$ cat src/rtl/disk_proj_sched_pkg.sv
// Shared types and constants for the disk projection scheduler.
// Holds FSM states, memory sizing and the write-data field layout.
package disk_proj_sched_pkg;

    localparam int NMAX = 64;
    localparam int AW   = 6;
    localparam int CW   = 7;

    localparam int IDX_W   = 6;
    localparam int PHI_W   = 14;
    localparam int R_W     = 12;
    localparam int DATA_W  = 32;
    localparam int IDX_LSB = 26;
    localparam int PHI_LSB = 12;
    localparam int R_LSB   = 0;

    typedef enum logic [1:0] {
        IDLE,
        ISSUE,
        DRAIN,
        FIN
    } state_e;

    function automatic logic [DATA_W-1:0] pack_wr(
        input logic [IDX_W-1:0] idx,
        input logic [PHI_W-1:0] phi,
        input logic [R_W-1:0]   r
    );
        logic [DATA_W-1:0] w;
        w = '0;
        w[IDX_LSB +: IDX_W] = idx;
        w[PHI_LSB +: PHI_W] = phi;
        w[R_LSB +: R_W]     = r;
        return w;
    endfunction

endpackage

$ cat src/rtl/disk_proj_sched_if.sv
// Event control, tracklet read, datapath result and projection write bus.
// master drives events and datapath results; slave is the scheduler.
interface disk_proj_sched_if;
    import disk_proj_sched_pkg::*;

    logic              start;
    logic [CW-1:0]     nent;
    logic [2:0]        bx_in;
    logic              rd_en;
    logic [AW-1:0]     rd_add;
    logic              proj_valid;
    logic              proj_plus;
    logic              proj_minus;
    logic [PHI_W-1:0]  phiD;
    logic [R_W-1:0]    rD;
    logic              wr_en_c;
    logic              wr_en_p;
    logic              wr_en_m;
    logic [AW-1:0]     wr_add_c;
    logic [AW-1:0]     wr_add_p;
    logic [AW-1:0]     wr_add_m;
    logic [DATA_W-1:0] wr_data;
    logic              done;
    logic [2:0]        bx_out;
    logic [CW-1:0]     nproj_c;
    logic [CW-1:0]     nproj_p;
    logic [CW-1:0]     nproj_m;
    logic              ovf;

    modport master (
        output start, nent, bx_in,
        output proj_valid, proj_plus, proj_minus, phiD, rD,
        input  rd_en, rd_add,
        input  wr_en_c, wr_en_p, wr_en_m,
        input  wr_add_c, wr_add_p, wr_add_m, wr_data,
        input  done, bx_out, nproj_c, nproj_p, nproj_m, ovf
    );

    modport slave (
        input  start, nent, bx_in,
        input  proj_valid, proj_plus, proj_minus, phiD, rD,
        output rd_en, rd_add,
        output wr_en_c, wr_en_p, wr_en_m,
        output wr_add_c, wr_add_p, wr_add_m, wr_data,
        output done, bx_out, nproj_c, nproj_p, nproj_m, ovf
    );

endinterface

$ cat src/rtl/disk_proj_sched_wr_counter.sv
// Saturating projection-memory write counter with sticky overflow.
// Emits a registered write strobe and address for each accepted hit.
module proj_wr_counter
    import disk_proj_sched_pkg::*;
#(
    parameter int LIMIT = NMAX
) (
    input  logic          clk,
    input  logic          reset,
    input  logic          clr_i,
    input  logic          hit_i,
    output logic          wr_en_o,
    output logic [AW-1:0] wr_add_o,
    output logic [CW-1:0] cnt_o,
    output logic          ovf_o
);

    logic [CW-1:0] cnt_q, cnt_d;
    logic [AW-1:0] add_q, add_d;
    logic          wr_q, wr_d;
    logic          ovf_q, ovf_d;

    always_comb begin
        cnt_d = cnt_q;
        add_d = add_q;
        wr_d  = 1'b0;
        ovf_d = ovf_q;
        if (clr_i) begin
            cnt_d = '0;
            add_d = '0;
            ovf_d = 1'b0;
        end else if (hit_i) begin
            if (cnt_q >= CW'(LIMIT)) begin
                ovf_d = 1'b1;
            end else begin
                wr_d  = 1'b1;
                add_d = cnt_q[AW-1:0];
                cnt_d = cnt_q + CW'(1);
            end
        end
    end

    always_ff @(posedge clk) begin
        if (reset) begin
            cnt_q <= '0;
            add_q <= '0;
            wr_q  <= 1'b0;
            ovf_q <= 1'b0;
        end else begin
            cnt_q <= cnt_d;
            add_q <= add_d;
            wr_q  <= wr_d;
            ovf_q <= ovf_d;
        end
    end

    assign wr_en_o  = wr_q;
    assign wr_add_o = add_q;
    assign cnt_o    = cnt_q;
    assign ovf_o    = ovf_q;

endmodule

$ cat src/rtl/pipe_delay.sv
// Fixed-depth register delay line with synchronous flush.
// Flush zeroes every stage so any valid bit carried in the data dies.
module pipe_delay #(
    parameter int WIDTH = 8,
    parameter int DEPTH = 1
) (
    input  logic             clk,
    input  logic             reset,
    input  logic             clr_i,
    input  logic [WIDTH-1:0] d_i,
    output logic [WIDTH-1:0] q_o
);

    logic [WIDTH-1:0] pipe_q [DEPTH];

    always_ff @(posedge clk) begin
        if (reset || clr_i) begin
            for (int i = 0; i < DEPTH; i++) begin
                pipe_q[i] <= '0;
            end
        end else begin
            pipe_q[0] <= d_i;
            for (int i = 1; i < DEPTH; i++) begin
                pipe_q[i] <= pipe_q[i-1];
            end
        end
    end

    assign q_o = pipe_q[DEPTH-1];

endmodule

$ cat src/rtl/disk_proj_sched.sv
// Per-event scheduler: issues tracklet reads, tracks them through the
// projection datapath and routes results into c/p/m projection memories.
module disk_proj_sched #(
    parameter int PROJ_LAT = 17,
    parameter int RD_LAT   = 2,
    parameter int NMAX     = disk_proj_sched_pkg::NMAX
) (
    input  logic             clk,
    input  logic             reset,
    disk_proj_sched_if.slave bus
);

    import disk_proj_sched_pkg::state_e, disk_proj_sched_pkg::IDLE,
           disk_proj_sched_pkg::ISSUE, disk_proj_sched_pkg::DRAIN,
           disk_proj_sched_pkg::FIN, disk_proj_sched_pkg::AW,
           disk_proj_sched_pkg::CW, disk_proj_sched_pkg::pack_wr;

    localparam int DEPTH = RD_LAT + PROJ_LAT;

    state_e        state_q, state_d;
    logic [CW-1:0] nent_q, nent_d;
    logic [CW-1:0] cnt_q, cnt_d;
    logic [CW-1:0] infl_q, infl_d;
    logic [2:0]    bx_q, bx_d;
    logic [31:0]   data_q, data_d;

    logic [AW:0]   tail;
    logic          tail_v;
    logic [AW-1:0] tail_idx;
    logic          issue;
    logic          hit_c, hit_p, hit_m, hit_any;
    logic          ovf_c, ovf_p, ovf_m;

    assign issue    = (state_q == ISSUE);
    assign tail_v   = tail[AW];
    assign tail_idx = tail[AW-1:0];

    // Tail lines up with the datapath result of the read issued DEPTH ago.
    pipe_delay #(
        .WIDTH (AW + 1),
        .DEPTH (DEPTH)
    ) u_inflight (
        .clk   (clk),
        .reset (reset),
        .clr_i (bus.start),
        .d_i   ({issue, cnt_q[AW-1:0]}),
        .q_o   (tail)
    );

    always_comb begin
        state_d = state_q;
        nent_d  = nent_q;
        cnt_d   = cnt_q;
        bx_d    = bx_q;
        infl_d  = infl_q + CW'(issue) - CW'(tail_v);
        unique case (state_q)
            IDLE: ;
            ISSUE: begin
                cnt_d = cnt_q + CW'(1);
                if (cnt_q == nent_q - CW'(1)) state_d = DRAIN;
            end
            DRAIN: begin
                if (infl_q == CW'(tail_v)) state_d = FIN;
            end
            FIN: state_d = IDLE;
        endcase
        // A start in any state restarts the event from scratch.
        if (bus.start) begin
            nent_d  = bus.nent;
            bx_d    = bus.bx_in;
            cnt_d   = '0;
            infl_d  = '0;
            state_d = (bus.nent == '0) ? FIN : ISSUE;
        end
    end

    assign hit_c   = tail_v & bus.proj_valid & ~bus.start;
    assign hit_p   = tail_v & bus.proj_plus  & ~bus.start;
    assign hit_m   = tail_v & bus.proj_minus & ~bus.start;
    assign hit_any = hit_c | hit_p | hit_m;
    assign data_d  = hit_any ? pack_wr(tail_idx, bus.phiD, bus.rD)
                             : data_q;

    always_ff @(posedge clk) begin
        if (reset) begin
            state_q <= IDLE;
            nent_q  <= '0;
            cnt_q   <= '0;
            infl_q  <= '0;
            bx_q    <= '0;
            data_q  <= '0;
        end else begin
            state_q <= state_d;
            nent_q  <= nent_d;
            cnt_q   <= cnt_d;
            infl_q  <= infl_d;
            bx_q    <= bx_d;
            data_q  <= data_d;
        end
    end

    proj_wr_counter #(.LIMIT(NMAX)) u_cnt_c (
        .clk      (clk),
        .reset    (reset),
        .clr_i    (bus.start),
        .hit_i    (hit_c),
        .wr_en_o  (bus.wr_en_c),
        .wr_add_o (bus.wr_add_c),
        .cnt_o    (bus.nproj_c),
        .ovf_o    (ovf_c)
    );

    proj_wr_counter #(.LIMIT(NMAX)) u_cnt_p (
        .clk      (clk),
        .reset    (reset),
        .clr_i    (bus.start),
        .hit_i    (hit_p),
        .wr_en_o  (bus.wr_en_p),
        .wr_add_o (bus.wr_add_p),
        .cnt_o    (bus.nproj_p),
        .ovf_o    (ovf_p)
    );

    proj_wr_counter #(.LIMIT(NMAX)) u_cnt_m (
        .clk      (clk),
        .reset    (reset),
        .clr_i    (bus.start),
        .hit_i    (hit_m),
        .wr_en_o  (bus.wr_en_m),
        .wr_add_o (bus.wr_add_m),
        .cnt_o    (bus.nproj_m),
        .ovf_o    (ovf_m)
    );

    assign bus.rd_en   = issue;
    assign bus.rd_add  = cnt_q[AW-1:0];
    assign bus.done    = (state_q == FIN) & ~bus.start;
    assign bus.bx_out  = bx_q;
    assign bus.wr_data = data_q;
    assign bus.ovf     = ovf_c | ovf_p | ovf_m;

endmodule

$ cat src/flat_wrapper.sv
// flat-port wrapper written by rule: the top's interface ports become plain ports
module disk_proj_sched_flat import disk_proj_sched_pkg::state_e, disk_proj_sched_pkg::IDLE,
           disk_proj_sched_pkg::ISSUE, disk_proj_sched_pkg::DRAIN,
           disk_proj_sched_pkg::FIN, disk_proj_sched_pkg::AW,
           disk_proj_sched_pkg::CW, disk_proj_sched_pkg::pack_wr;
#(
    parameter int PROJ_LAT = 17,
    parameter int RD_LAT   = 2,
    parameter int NMAX     = disk_proj_sched_pkg::NMAX
)
  (clk, reset, bus_start, bus_nent, bus_bx_in, bus_proj_valid, bus_proj_plus, bus_proj_minus, bus_phiD, bus_rD, bus_rd_en, bus_rd_add, bus_wr_en_c, bus_wr_en_p, bus_wr_en_m, bus_wr_add_c, bus_wr_add_p, bus_wr_add_m, bus_wr_data, bus_done, bus_bx_out, bus_nproj_c, bus_nproj_p, bus_nproj_m, bus_ovf);
  disk_proj_sched_if bus_i ();
  input  logic clk;
  input  logic reset;
  input wire logic [$bits(bus_i.start)-1:0] bus_start;
  input wire logic [$bits(bus_i.nent)-1:0] bus_nent;
  input wire logic [$bits(bus_i.bx_in)-1:0] bus_bx_in;
  input wire logic [$bits(bus_i.proj_valid)-1:0] bus_proj_valid;
  input wire logic [$bits(bus_i.proj_plus)-1:0] bus_proj_plus;
  input wire logic [$bits(bus_i.proj_minus)-1:0] bus_proj_minus;
  input wire logic [$bits(bus_i.phiD)-1:0] bus_phiD;
  input wire logic [$bits(bus_i.rD)-1:0] bus_rD;
  output wire logic [$bits(bus_i.rd_en)-1:0] bus_rd_en;
  output wire logic [$bits(bus_i.rd_add)-1:0] bus_rd_add;
  output wire logic [$bits(bus_i.wr_en_c)-1:0] bus_wr_en_c;
  output wire logic [$bits(bus_i.wr_en_p)-1:0] bus_wr_en_p;
  output wire logic [$bits(bus_i.wr_en_m)-1:0] bus_wr_en_m;
  output wire logic [$bits(bus_i.wr_add_c)-1:0] bus_wr_add_c;
  output wire logic [$bits(bus_i.wr_add_p)-1:0] bus_wr_add_p;
  output wire logic [$bits(bus_i.wr_add_m)-1:0] bus_wr_add_m;
  output wire logic [$bits(bus_i.wr_data)-1:0] bus_wr_data;
  output wire logic [$bits(bus_i.done)-1:0] bus_done;
  output wire logic [$bits(bus_i.bx_out)-1:0] bus_bx_out;
  output wire logic [$bits(bus_i.nproj_c)-1:0] bus_nproj_c;
  output wire logic [$bits(bus_i.nproj_p)-1:0] bus_nproj_p;
  output wire logic [$bits(bus_i.nproj_m)-1:0] bus_nproj_m;
  output wire logic [$bits(bus_i.ovf)-1:0] bus_ovf;
  assign bus_i.start = bus_start;
  assign bus_i.nent = bus_nent;
  assign bus_i.bx_in = bus_bx_in;
  assign bus_i.proj_valid = bus_proj_valid;
  assign bus_i.proj_plus = bus_proj_plus;
  assign bus_i.proj_minus = bus_proj_minus;
  assign bus_i.phiD = bus_phiD;
  assign bus_i.rD = bus_rD;
  assign bus_rd_en = bus_i.rd_en;
  assign bus_rd_add = bus_i.rd_add;
  assign bus_wr_en_c = bus_i.wr_en_c;
  assign bus_wr_en_p = bus_i.wr_en_p;
  assign bus_wr_en_m = bus_i.wr_en_m;
  assign bus_wr_add_c = bus_i.wr_add_c;
  assign bus_wr_add_p = bus_i.wr_add_p;
  assign bus_wr_add_m = bus_i.wr_add_m;
  assign bus_wr_data = bus_i.wr_data;
  assign bus_done = bus_i.done;
  assign bus_bx_out = bus_i.bx_out;
  assign bus_nproj_c = bus_i.nproj_c;
  assign bus_nproj_p = bus_i.nproj_p;
  assign bus_nproj_m = bus_i.nproj_m;
  assign bus_ovf = bus_i.ovf;
  disk_proj_sched #(.PROJ_LAT(PROJ_LAT), .RD_LAT(RD_LAT), .NMAX(NMAX)) u_core (.clk(clk), .reset(reset), .bus(bus_i));
endmodule
$ cat config.mk
export PLATFORM = asap7
export DESIGN_NAME = disk_proj_sched_flat
export DESIGN_NICKNAME = d
export VERILOG_FILES = /design/src/rtl/disk_proj_sched_pkg.sv /design/src/rtl/disk_proj_sched_if.sv /design/src/rtl/disk_proj_sched_wr_counter.sv /design/src/rtl/pipe_delay.sv /design/src/rtl/disk_proj_sched.sv /design/src/flat_wrapper.sv
export SDC_FILE = /design/constraint.sdc
export NUM_CORES = 1
export LEC_CHECK = 0
export BUFFER_PORTS_ARGS = -buffer_cell BUFx2_ASAP7_75t_R
export CORE_MARGIN = 2
export CORE_UTILIZATION = 60
export CORNER = TC
export CTS_CLUSTER_SIZE = 30
export DETAILED_ROUTE_END_ITERATION = 8
export HOLD_SLACK_MARGIN = 2.0
export PLACE_DENSITY = 0.86
export SYNTH_ARGS = -nofsm -noshare
export SYNTH_HDL_FRONTEND = slang
export SYNTH_SLANG_ARGS = --single-unit
$ cat constraint.sdc
# times in ps, capacitances in fF
create_clock -name clk -period 755 [get_ports clk]
set_input_delay 0 -clock clk [delete_from_list [all_inputs] [get_ports clk]]
set_output_delay 0 -clock clk [all_outputs]
set_load 0.5 [all_outputs]
==> impl_metrics.py, run 1 <==
metrics = {
    "run_status": {
        "outcome": "completed",
    },
    "yosys": {
        "synth_area_leader_cell": "DFFHQNx1",
        "synthCells": 821,
        "synthMostInstantiatedCell": "DFFHQNx1",
        "synth_top_area_share_pct": 56.9,
        "synthTopCellsByArea": "DFFHQNx1 (57%), NOR2x1 (9.9%), OA211x2 (5.6%)",
        "netlist_area_um2": 121,
        "synth-main-ff-cell": "DFFHQNx1",
        "synth_cell_type_count": 34,
        "ys_top_cells_by_count": "DFFHQNx1 (236), NOR2x1 (137), INVx1 (107), OA211x2 (58), BUFx2 (45)",
        "synth_seq_cells": 236,
        "ys.warnings.count": 1,
        "synth_fp_nets": 864,
        "synth_seq_area_share_pct": 56.9,
        "syn-mean-instance-area_um2": 0.147,
        "async_flop_share_pct": 0,
    },
    "power": {
        "vdd_drop_max_v": 0.00172,
        "leakage_nw": 139,
        "power_density_mw_per_mm2": 4630,
        "power_uw": 696,
    },
    "timing": {
        "finalMaxSlewViolations": 0,
        "fin_crit_sh_pct": 57.1,
        "setup_viol": 0,
        "max_freq_mhz": 2320,
        "min_period_ps": 431,
        "skew_ps": 8.98,
        "hold_viol": 0,
        "slew_headroom_pct": 11.6,
        "fin_tns_setup_ps": 0,
        "worst_pin_slew_ps": 283,
        "rsz0062_at_grt": "no",
    },
    "cells_and_area": {
        "drive_gt1_share_pct": 44.4,
        "diodes": 0,
        "finalNetCount": 1164,
        "area_delta_synth_final_pct": 24.2,
        "final_util_pct": 75.7,
    },
    "floorplan": {
        "die_w_um": 18.2,
        "initial_core_util_pct": 60.9,
        "fp.coreArea_um2": 199,
        "die_area_um2": 331,
        "core.rowCount": 52,
        "fp.dieH_um": 18.2,
        "io_pins": 128,
    },
    "clock_network": {
        "cts_made_buffers": 26,
        "cts_hold_buf": 188,
        "clk_pin_slew_ps": 16,
        "clockBufferDepth": 3,
        "h-tree-depth": 1,
        "clock_sinks": 236,
        "ctsResizeCount": 0,
        "post-cts-setup-buffers": 0,
        "cts_root_buf": "BUFx4",
        "clk_latency_ps": 98,
        "cts_tree": "built",
    },
    "grt": {
        "grt_max_degree": 104,
        "grt_pass1_vias": 7716,
        "grt_pass1_wl_mm": 3.87,
        "grt_usage_pct": 8.92,
        "grt_overflow_total": 0,
    },
    "setup_path": {
        "ff2ff_setup_slack_ps": 324,
        "worstReg2RegEnd": "u_core.bus.wr_data[24]",
        "cp_max_fo": 33,
        "crit_path_end_kind": "flop",
        "critPathLaunchType": "flop",
        "critical_path_required_ps": 837,
        "crit-reg2reg-launch": "u_core.u_inflight.pipe_q[18][6]",
        "arrival_ps": 513,
        "reg2reg_depth": 4,
        "crit_type": "flop to flop",
    },
    "min_path": {
        "min-delay-start": "bus_proj_plus",
        "hold_path_end": "u_core.u_cnt_p.cnt_o[0]",
        "whs_path_depth": 6,
        "min_path_type": "input pin to flop",
    },
    "routing": {
        "drt_iter0_drc": 229,
        "wl_mm": 2.47,
        "vias": 8092,
        "antenna_left": 0,
        "wl_per_cell_um": 1.99,
        "drt_pass1_iterations": 4,
        "via_per_inst": 6.52,
        "drc": 0,
    },
    "run": {
        "drv_cap": 0,
    },
    "placement": {
        "gp_congestion": 0.542,
        "dp_hpwl_mm": 1.38,
        "io_buffers": 127,
    },
}
-- per-layer routing --
layer / up-vias / wire, µm / track usage (%)
M7: - / 0 / 0
M6: 0 / 0 / 0
M5: 0 / 93 / 2.24
M4: 78 / 303 / 3.27
M3: 526 / 1160 / 18.0
M2: 4273 / 913 / 19.9
M1: 3215 / - / -
-- metrics by stage --
| step | area, µm² | setup WS, ps | hold WS, ps | cells |
|---|---|---|---|---|
| 6_report | 150 | 324 | 4.89 | 1242 |
| 5_1_grt | 150 | 305 | 2.05 | 1242 |
| 4_1_cts | 150 | 336 | 2.08 | 1240 |
| 3_5_place_dp | 130 | 345 | 29.1 | 1007 |
| 3_3_place_gp | 130 | 352 | 29.0 | 1007 |
| 2_1_floorplan | 121 | 370 | 10.8 | 821 |
-- cell families (layout without fill, tap and decap cells) --
logic type,Yosys count,after routing,share of synthesized area (%)
AOI/OAI and AO/OA,126,126,11.5
xor gates and xnor gates,29,29,3.88
adders and majority gates,1,1,0.169
buffers and inverters,154,471,6.82
DFF,236,236,56.9
and+or+nand+nor,275,275,20.8
-- critical path: stages (launching register included) --
cell	delay, ps
DFFHQNx1	78
NOR2x1	99
NAND2x1	156
OA211x2	58
BUFx2	20
-- power by group --
part / switching (mW) / internal, mW / leakage, nW
Sequential: 0.00275 / 0.373 / 51.7
Clock: 0.123 / 0.155 / 8.42
Combinational: 0.0203 / 0.0214 / 78.7
Total: 0.146 / 0.549 / 139
-- worst max path at each step --
stage / cells after the start / to / start / slack (ps)
6_report: 4 / u_core.bus.wr_data[24] / u_core.u_inflight.pipe_q[18][6] / 324
5_1_grt: 4 / u_core.bus.wr_data[16] / u_core.u_inflight.pipe_q[18][6] / 305
2_1_floorplan: 11 / u_core.infl_q[6] / u_core.state_q[0] / 370
3_5_place_dp: 11 / u_core.infl_q[6] / u_core.state_q[0] / 345
3_3_place_gp: 11 / u_core.infl_q[6] / u_core.state_q[0] / 352
4_1_cts: 4 / u_core.bus.wr_data[25] / u_core.u_inflight.pipe_q[18][6] / 336
-- registers in the layout (all words and copies together) (netlist names), 3 cells and up --
name                      cells
u_core.u_cnt_m.wr_add_o       6
u_core.infl_q                 7
u_core.u_cnt_m.cnt_o          7
u_core.bus.bx_out             3
u_core.u_cnt_c.wr_add_o       6
u_core.u_cnt_p.cnt_o          7
u_core.u_cnt_p.wr_add_o       6
u_core.cnt_q                  7
u_core.u_inflight.pipe_q    133
u_core.bus.wr_data           32
u_core.u_cnt_c.cnt_o          7
u_core.nent_q                 7
-- layout by cell type (no fill, tap or decap), types with 9 or more instances in the layout --
cell type	n
BUFx2	325
DFFHQNx1	236
NOR2x1	137
INVx1	107
OA211x2	58
AO21x1	38
NAND2x1	27
OR3x1	27
AND2x2	26
BUFx8	23
AND3x1	22
XNOR2x2	21
OA21x2	13
BUFx4f	9
-- final cells by class --
| class | count | area, µm² |
|---|---|---|
| clock buffers | 44 | 6.40 |
| clock inverters | 1 | 0.0729 |
| fillers | 815 | 48.3 |
| inverters | 107 | 4.68 |
| multi-input cells | 431 | 44.0 |
| flip-flops and latches | 236 | 68.8 |
| well taps | 104 | 3.03 |
| repair buffers | 319 | 23.3 |
No activity file was read; power rests on OpenSTA's default activity.
==> run 2: changes to the inputs <==
--- a/config.mk
+++ b/config.mk
@@ -7,12 +7,12 @@
 export LEC_CHECK = 0
 export BUFFER_PORTS_ARGS = -buffer_cell BUFx2_ASAP7_75t_R
 export CORE_MARGIN = 2
-export CORE_UTILIZATION = 60
+export CORE_UTILIZATION = 52
 export CORNER = TC
 export CTS_CLUSTER_SIZE = 30
 export DETAILED_ROUTE_END_ITERATION = 8
 export HOLD_SLACK_MARGIN = 2.0
-export PLACE_DENSITY = 0.86
+export PLACE_DENSITY = 0.79
 export SYNTH_ARGS = -nofsm -noshare
 export SYNTH_HDL_FRONTEND = slang
 export SYNTH_SLANG_ARGS = --single-unit
==> constraint.sdc (replaced) <==
# times in ps, capacitances in fF
create_clock -name clk -period 370 [get_ports clk]
set_input_delay 0 -clock clk [delete_from_list [all_inputs] [get_ports clk]]
set_output_delay 0 -clock clk [all_outputs]
set_load 0.5 [all_outputs]
==> run 2 against run 1 <==
Compared with the run above: global-route usage is 1.3 points lower; non-clock buffer count grew 20; core utilization shrank 7.8 points; worst setup slack worse by 290 ps; critical path depth rose by 7; critical path type unchanged.
==> impl_metrics.py, run 2 (synthesis results as in run 1) <==
metrics = {
    "floorplan": {
        "initial_core_util_pct": 53.7,
        "die_area_um2": 371,
        "fp.coreArea_um2": 225,
        "core.rowCount": 55,
        "fp.dieH_um": 19.3,
        "die_w_um": 19.3,
        "io_pins": 128,
    },
    "routing": {
        "via_per_inst": 6.26,
        "drt_iter0_drc": 231,
        "antenna_left": 0,
        "drc": 0,
        "wl_per_cell_um": 1.87,
        "vias": 7949,
        "wl_mm": 2.38,
        "drt_pass1_iterations": 4,
    },
    "clock_network": {
        "cts_tree": "built",
        "clk_pin_slew_ps": 16,
        "h-tree-depth": 1,
        "clockBufferDepth": 3,
        "cts_made_buffers": 27,
        "cts_root_buf": "BUFx4",
        "clk_latency_ps": 98,
        "clock_sinks": 236,
        "post-cts-setup-buffers": 0,
    },
    "timing": {
        "worst_pin_slew_ps": 115,
        "fin_crit_sh_pct": 91.4,
        "hold_viol": 0,
        "skew_ps": 8.34,
        "min_period_ps": 338,
        "fin_tns_setup_ps": 0,
        "rsz0062_at_grt": "no",
        "finalMaxSlewViolations": 0,
        "slew_headroom_pct": 64.0,
        "setup_viol": 0,
        "max_freq_mhz": 2960,
    },
    "setup_path": {
        "crit_path_end": "u_core.infl_q[6]",
        "crit-reg2reg-launch": "u_core.state_q[0]",
        "arrival_ps": 419,
        "critical_path_required_ps": 451,
        "critPathLaunchType": "flop",
        "reg2reg_depth": 11,
        "ff2ff_setup_slack_ps": 32,
        "crit_type": "flop to flop",
        "worstReg2RegEnd": "u_core.infl_q[6]",
        "crit_path_end_kind": "flop",
        "cp_max_fo": 2,
        "startpoint": "u_core.state_q[0]",
    },
    "power": {
        "power_mw": 1.47,
        "power_density_mw_per_mm2": 9610,
        "leakage_nw": 143,
        "vdd_drop_max_v": 0.00345,
    },
    "cells_and_area": {
        "drive_gt1_share_pct": 45.5,
        "num-fill-cells": 992,
        "final_common_cell": "BUFx2",
        "largest_register_ffs": 133,
        "diodes": 0,
        "top_register": "u_core.u_inflight.pipe_q",
        "fin_area_um2": 153,
        "finalNetCount": 1185,
        "area_delta_synth_final_pct": 26.4,
        "layout_common_cells": "BUFx2 (334), DFFHQNx1 (236), NOR2x1 (137)",
    },
    "grt": {
        "grt_overflow_total": 0,
        "grt_usage_pct": 7.61,
        "grt_max_degree": 48,
        "grt_pass1_wl_mm": 3.78,
        "grt_pass1_vias": 7645,
    },
    "min_path": {
        "min_path_type": "input pin to flop",
        "whs_path_depth": 6,
    },
    "placement": {
        "io_buffers": 127,
        "dp_hpwl_mm": 1.37,
        "gp_congestion": 0.545,
        "dpl_cell_area_um2": 131,
    },
    "run_status": {
        "outcome": "completed",
    },
    "run": {
        "drv_cap": 0,
    },
}
## run 2: final cells by class
class	count	area (µm²)	share of cell area, %
flip-flops and latches	236	68.8	45.0
multi-input cells	431	44.0	28.7
repair buffers	339	25.2	16.4
clock buffers	45	6.97	4.56
inverters	107	4.69	3.07
well taps	110	3.21	2.10
clock inverters	2	0.146	0.0953
## run 2: per-stage QoR
step / utilization (%) / hold slack (ps) / worst slack, ps / instances
after floorplan: - / 10.8 / -0.721 / 821
after global placement: 58.3 / 29.0 / 38.9 / 1025
after detailed placement: 58.3 / 28.9 / 36.0 / 1025
after CTS: 67.7 / 2.54 / 32.1 / 1265
after global routing: 67.9 / 2.11 / 22.8 / 1270
final: 67.9 / 6.98 / 31.9 / 1270
## run 2: worst max-delay path, stage by stage (launching register included)
cell and delay, ps:
DFFHQNx1 57, INVx2 14, NAND2x1 12, INVx1 15, XNOR2x2 40, NOR2x1 16, FAx1 24, OR4x1 46
OR3x1 31, OA21x2 18, XNOR2x2 28, AND2x2 19
## run 2: per-layer routing
metal  track usage (%)  up-vias  wire, µm
M1                   -     3257         -
M2                16.6     4169       915
M3                15.6      433      1110
M4                2.82       86       238
M5                1.98        2       104
M6                   0        2         0
M7              0.0919        -         3
## run 2: how the worst min path moves through the flow
stage | startpoint | to
2_1_floorplan | bus_nent[0] | u_core.nent_q[0]
3_3_place_gp | bus_nent[0] | u_core.nent_q[0]
3_5_place_dp | bus_nent[0] | u_core.nent_q[0]
4_1_cts | bus_phiD[1] | u_core.bus.wr_data[13]
5_1_grt | bus_nent[5] | u_core.nent_q[5]
6_report | bus_phiD[5] | u_core.bus.wr_data[17]
## run 2: what timing repair did
action / 4_1_cts / 5_1_grt
hold buffers: 193 / 5
hold endpoints to repair: 96 / 5
resized for setup: 0 / 0
## run 2: power breakdown
group          switching [mW]  internal [mW]
clock                   0.257          0.356
combinational          0.0436         0.0473
sequential            0.00411          0.761
total                   0.305           1.16
==> run 3: changes to the inputs <==
--- a/config.mk
+++ b/config.mk
@@ -6,13 +6,15 @@
 export NUM_CORES = 1
 export LEC_CHECK = 0
 export BUFFER_PORTS_ARGS = -buffer_cell BUFx2_ASAP7_75t_R
+export CELL_PAD_IN_SITES_DETAIL_PLACEMENT = 2
+export CELL_PAD_IN_SITES_GLOBAL_PLACEMENT = 2
 export CORE_MARGIN = 2
-export CORE_UTILIZATION = 52
+export CORE_UTILIZATION = 35
 export CORNER = TC
 export CTS_CLUSTER_SIZE = 30
 export DETAILED_ROUTE_END_ITERATION = 8
-export HOLD_SLACK_MARGIN = 2.0
-export PLACE_DENSITY = 0.79
+export HOLD_SLACK_MARGIN = 6.0
+export PLACE_DENSITY_LB_ADDON = 0.1
 export SYNTH_ARGS = -nofsm -noshare
 export SYNTH_HDL_FRONTEND = slang
 export SYNTH_SLANG_ARGS = --single-unit
==> run 3 against run 2 <==
Compared with the run above: combinational power up 2.4%; via count increased by 1.3%; largest power group unchanged; maximum frequency is 0.60% higher; first-iteration DRC count decreased by 30%; final cell count rose by 2.8%.
==> impl_metrics.py, run 3 (synthesis results as in run 1) <==
metrics = {
    "clock_network": {
        "clockBufferDepth": 3,
        "ctsResizeCount": 0,
        "clk_pin_slew_ps": 16,
        "clock_sinks": 236,
        "cts_tree": "built",
        "h-tree-depth": 1,
        "cts_made_buffers": 29,
        "cts_root_buf": "BUFx4",
        "clk_latency_ps": 101,
    },
    "power": {
        "vdd_drop_max_v": 0.00277,
        "leakage_nw": 144,
        "power_mw": 1.49,
        "power_density_mw_per_mm2": 9680,
    },
    "grt": {
        "grt_usage_pct": 6.93,
        "grt_pass1_vias": 8378,
        "grt_max_degree": 91,
        "grt_overflow_total": 0,
        "grt_pass1_wl_mm": 4.62,
    },
    "setup_path": {
        "crit_chain": "INVx2 -> NAND2x1 -> INVx1 -> XNOR2x2 -> NOR2x1 -> FAx1 -> OR4x1 -> OR3x1 -> OA21x2 -> XNOR2x2 -> AND2x2",
        "arrival_ps": 422,
        "critPathSlowestCell": "DFFHQNx1",
        "critical_path_required_ps": 456,
        "startpoint": "u_core.state_q[0]",
        "crit_path_end_kind": "flop",
        "cp_max_fo": 2,
        "cp_common_cell": "XNOR2x2",
        "cpPeakStageDelay_ps": 57,
        "crit-reg2reg-launch": "u_core.state_q[0]",
        "critPathLaunchType": "flop",
        "crit_type": "flop to flop",
    },
    "timing": {
        "min_period_ps": 336,
        "max_freq_mhz": 2980,
        "hold_viol": 0,
        "finalMaxSlewViolations": 0,
        "rsz0062_at_grt": "no",
        "setup_viol": 0,
        "skew_ps": 8.03,
        "fin_crit_sh_pct": 90.8,
        "slew_headroom_pct": 48.6,
        "worst_pin_slew_ps": 165,
    },
    "cells_and_area": {
        "finalNetCount": 1194,
        "largest_register_ffs": 133,
        "final_common_cell": "BUFx2",
        "fin_area_um2": 154,
        "top_register": "u_core.u_inflight.pipe_q",
        "drive_gt1_share_pct": 45.9,
        "final_util_pct": 45.4,
        "diodes": 0,
        "num-fill-cells": 2105,
        "layout_common_cells": "BUFx2 (338), DFFHQNx1 (236), NOR2x1 (137)",
        "area_delta_synth_final_pct": 27.6,
    },
    "placement": {
        "gp_congestion": 0.545,
        "dp_hpwl_mm": 1.78,
        "dpl_cell_area_um2": 132,
        "io_buffers": 127,
    },
    "routing": {
        "drc": 0,
        "wl_per_cell_um": 2.27,
        "drt_iter0_drc": 162,
        "antenna_left": 0,
        "wl_mm": 2.97,
        "vias": 8050,
        "drt_pass1_iterations": 4,
        "via_per_inst": 6.17,
    },
    "floorplan": {
        "die_area_um2": 511,
        "core.rowCount": 68,
        "fp.dieH_um": 22.6,
        "io_pins": 128,
        "die_w_um": 22.6,
        "initial_core_util_pct": 35.6,
        "fp.coreArea_um2": 340,
    },
    "min_path": {
        "min_path_type": "input pin to flop",
        "min-delay-start": "bus_proj_valid",
    },
    "run": {
        "drv_cap": 0,
    },
    "run_status": {
        "outcome": "completed",
    },
}
[run 3: layer usage]
metal	vias up	GRT usage [%]	wire length (µm)	part of all wire, %
M5	0	1.79	106	3.6
M2	4384	14.6	1170	40
M1	3277	-	-	-
M6	0	0	0	0
M3	300	14.7	1450	49
M4	89	2.43	235	7.9
M7	-	0	0	0
[run 3: final timing paths]
| path | cells after the start | end | slack [ps] |
|---|---|---|---|
| hold / removal | 7 | u_core.u_cnt_c.ovf_o | 12 |
| hold reg to reg | 1 | u_core.u_inflight.pipe_q[2][3] | 41 |
| setup / recovery | 11 | u_core.infl_q[6] | 34 |
| setup reg to reg | 11 | u_core.infl_q[6] | 34 |
[run 3: cell type report]
type | instances | area (µm²) | share of cell area, %
clock buffer | 48 | 7.38 | 4.78
clock inverter | 1 | 0.0729 | 0.0472
inverter | 107 | 4.69 | 3.04
multi-input combinational | 431 | 44.0 | 28.5
sequential | 236 | 68.8 | 44.6
tap | 136 | 3.97 | 2.57
timing repair buffer | 346 | 25.6 | 16.5
[run 3: per-stage QoR]
stage	setup slack [ps]	TNS (ps)	hold slack, ps	cells
3_5_place_dp	33.9	0	30.2	1052
5_1_grt	21.9	0	7.27	1305
2_1_floorplan	-0.721	-0.721	10.8	821
6_report	33.9	0	12.4	1305
4_1_cts	33.7	0	6.73	1305
3_3_place_gp	36.8	0	30.6	1052
[run 3: worst max-delay path: cells and delay by family, from the launching register on]
family          cells  cell delay [ps]
compound gates      1               19
xor+xnor            2               67
fa+ha+maj           1               25
buf+inv             2               29
flops               1               57
simple gates        5              125
[run 3: where the power goes]
part | internal (mW) | total (mW) | leakage [nW] | switching, mW
clock | 0.373 | 0.635 | 9.95 | 0.262
combinational | 0.0477 | 0.0932 | 82.0 | 0.0454
sequential | 0.762 | 0.766 | 51.7 | 0.00438
[run 3: repair_timing]
| action | in CTS | in global routing |
|---|---|---|
| setup buffers | 0 | 0 |
| endpoints found under the hold margin | 101 | 0 |
| hold buffers | 204 | 0 |
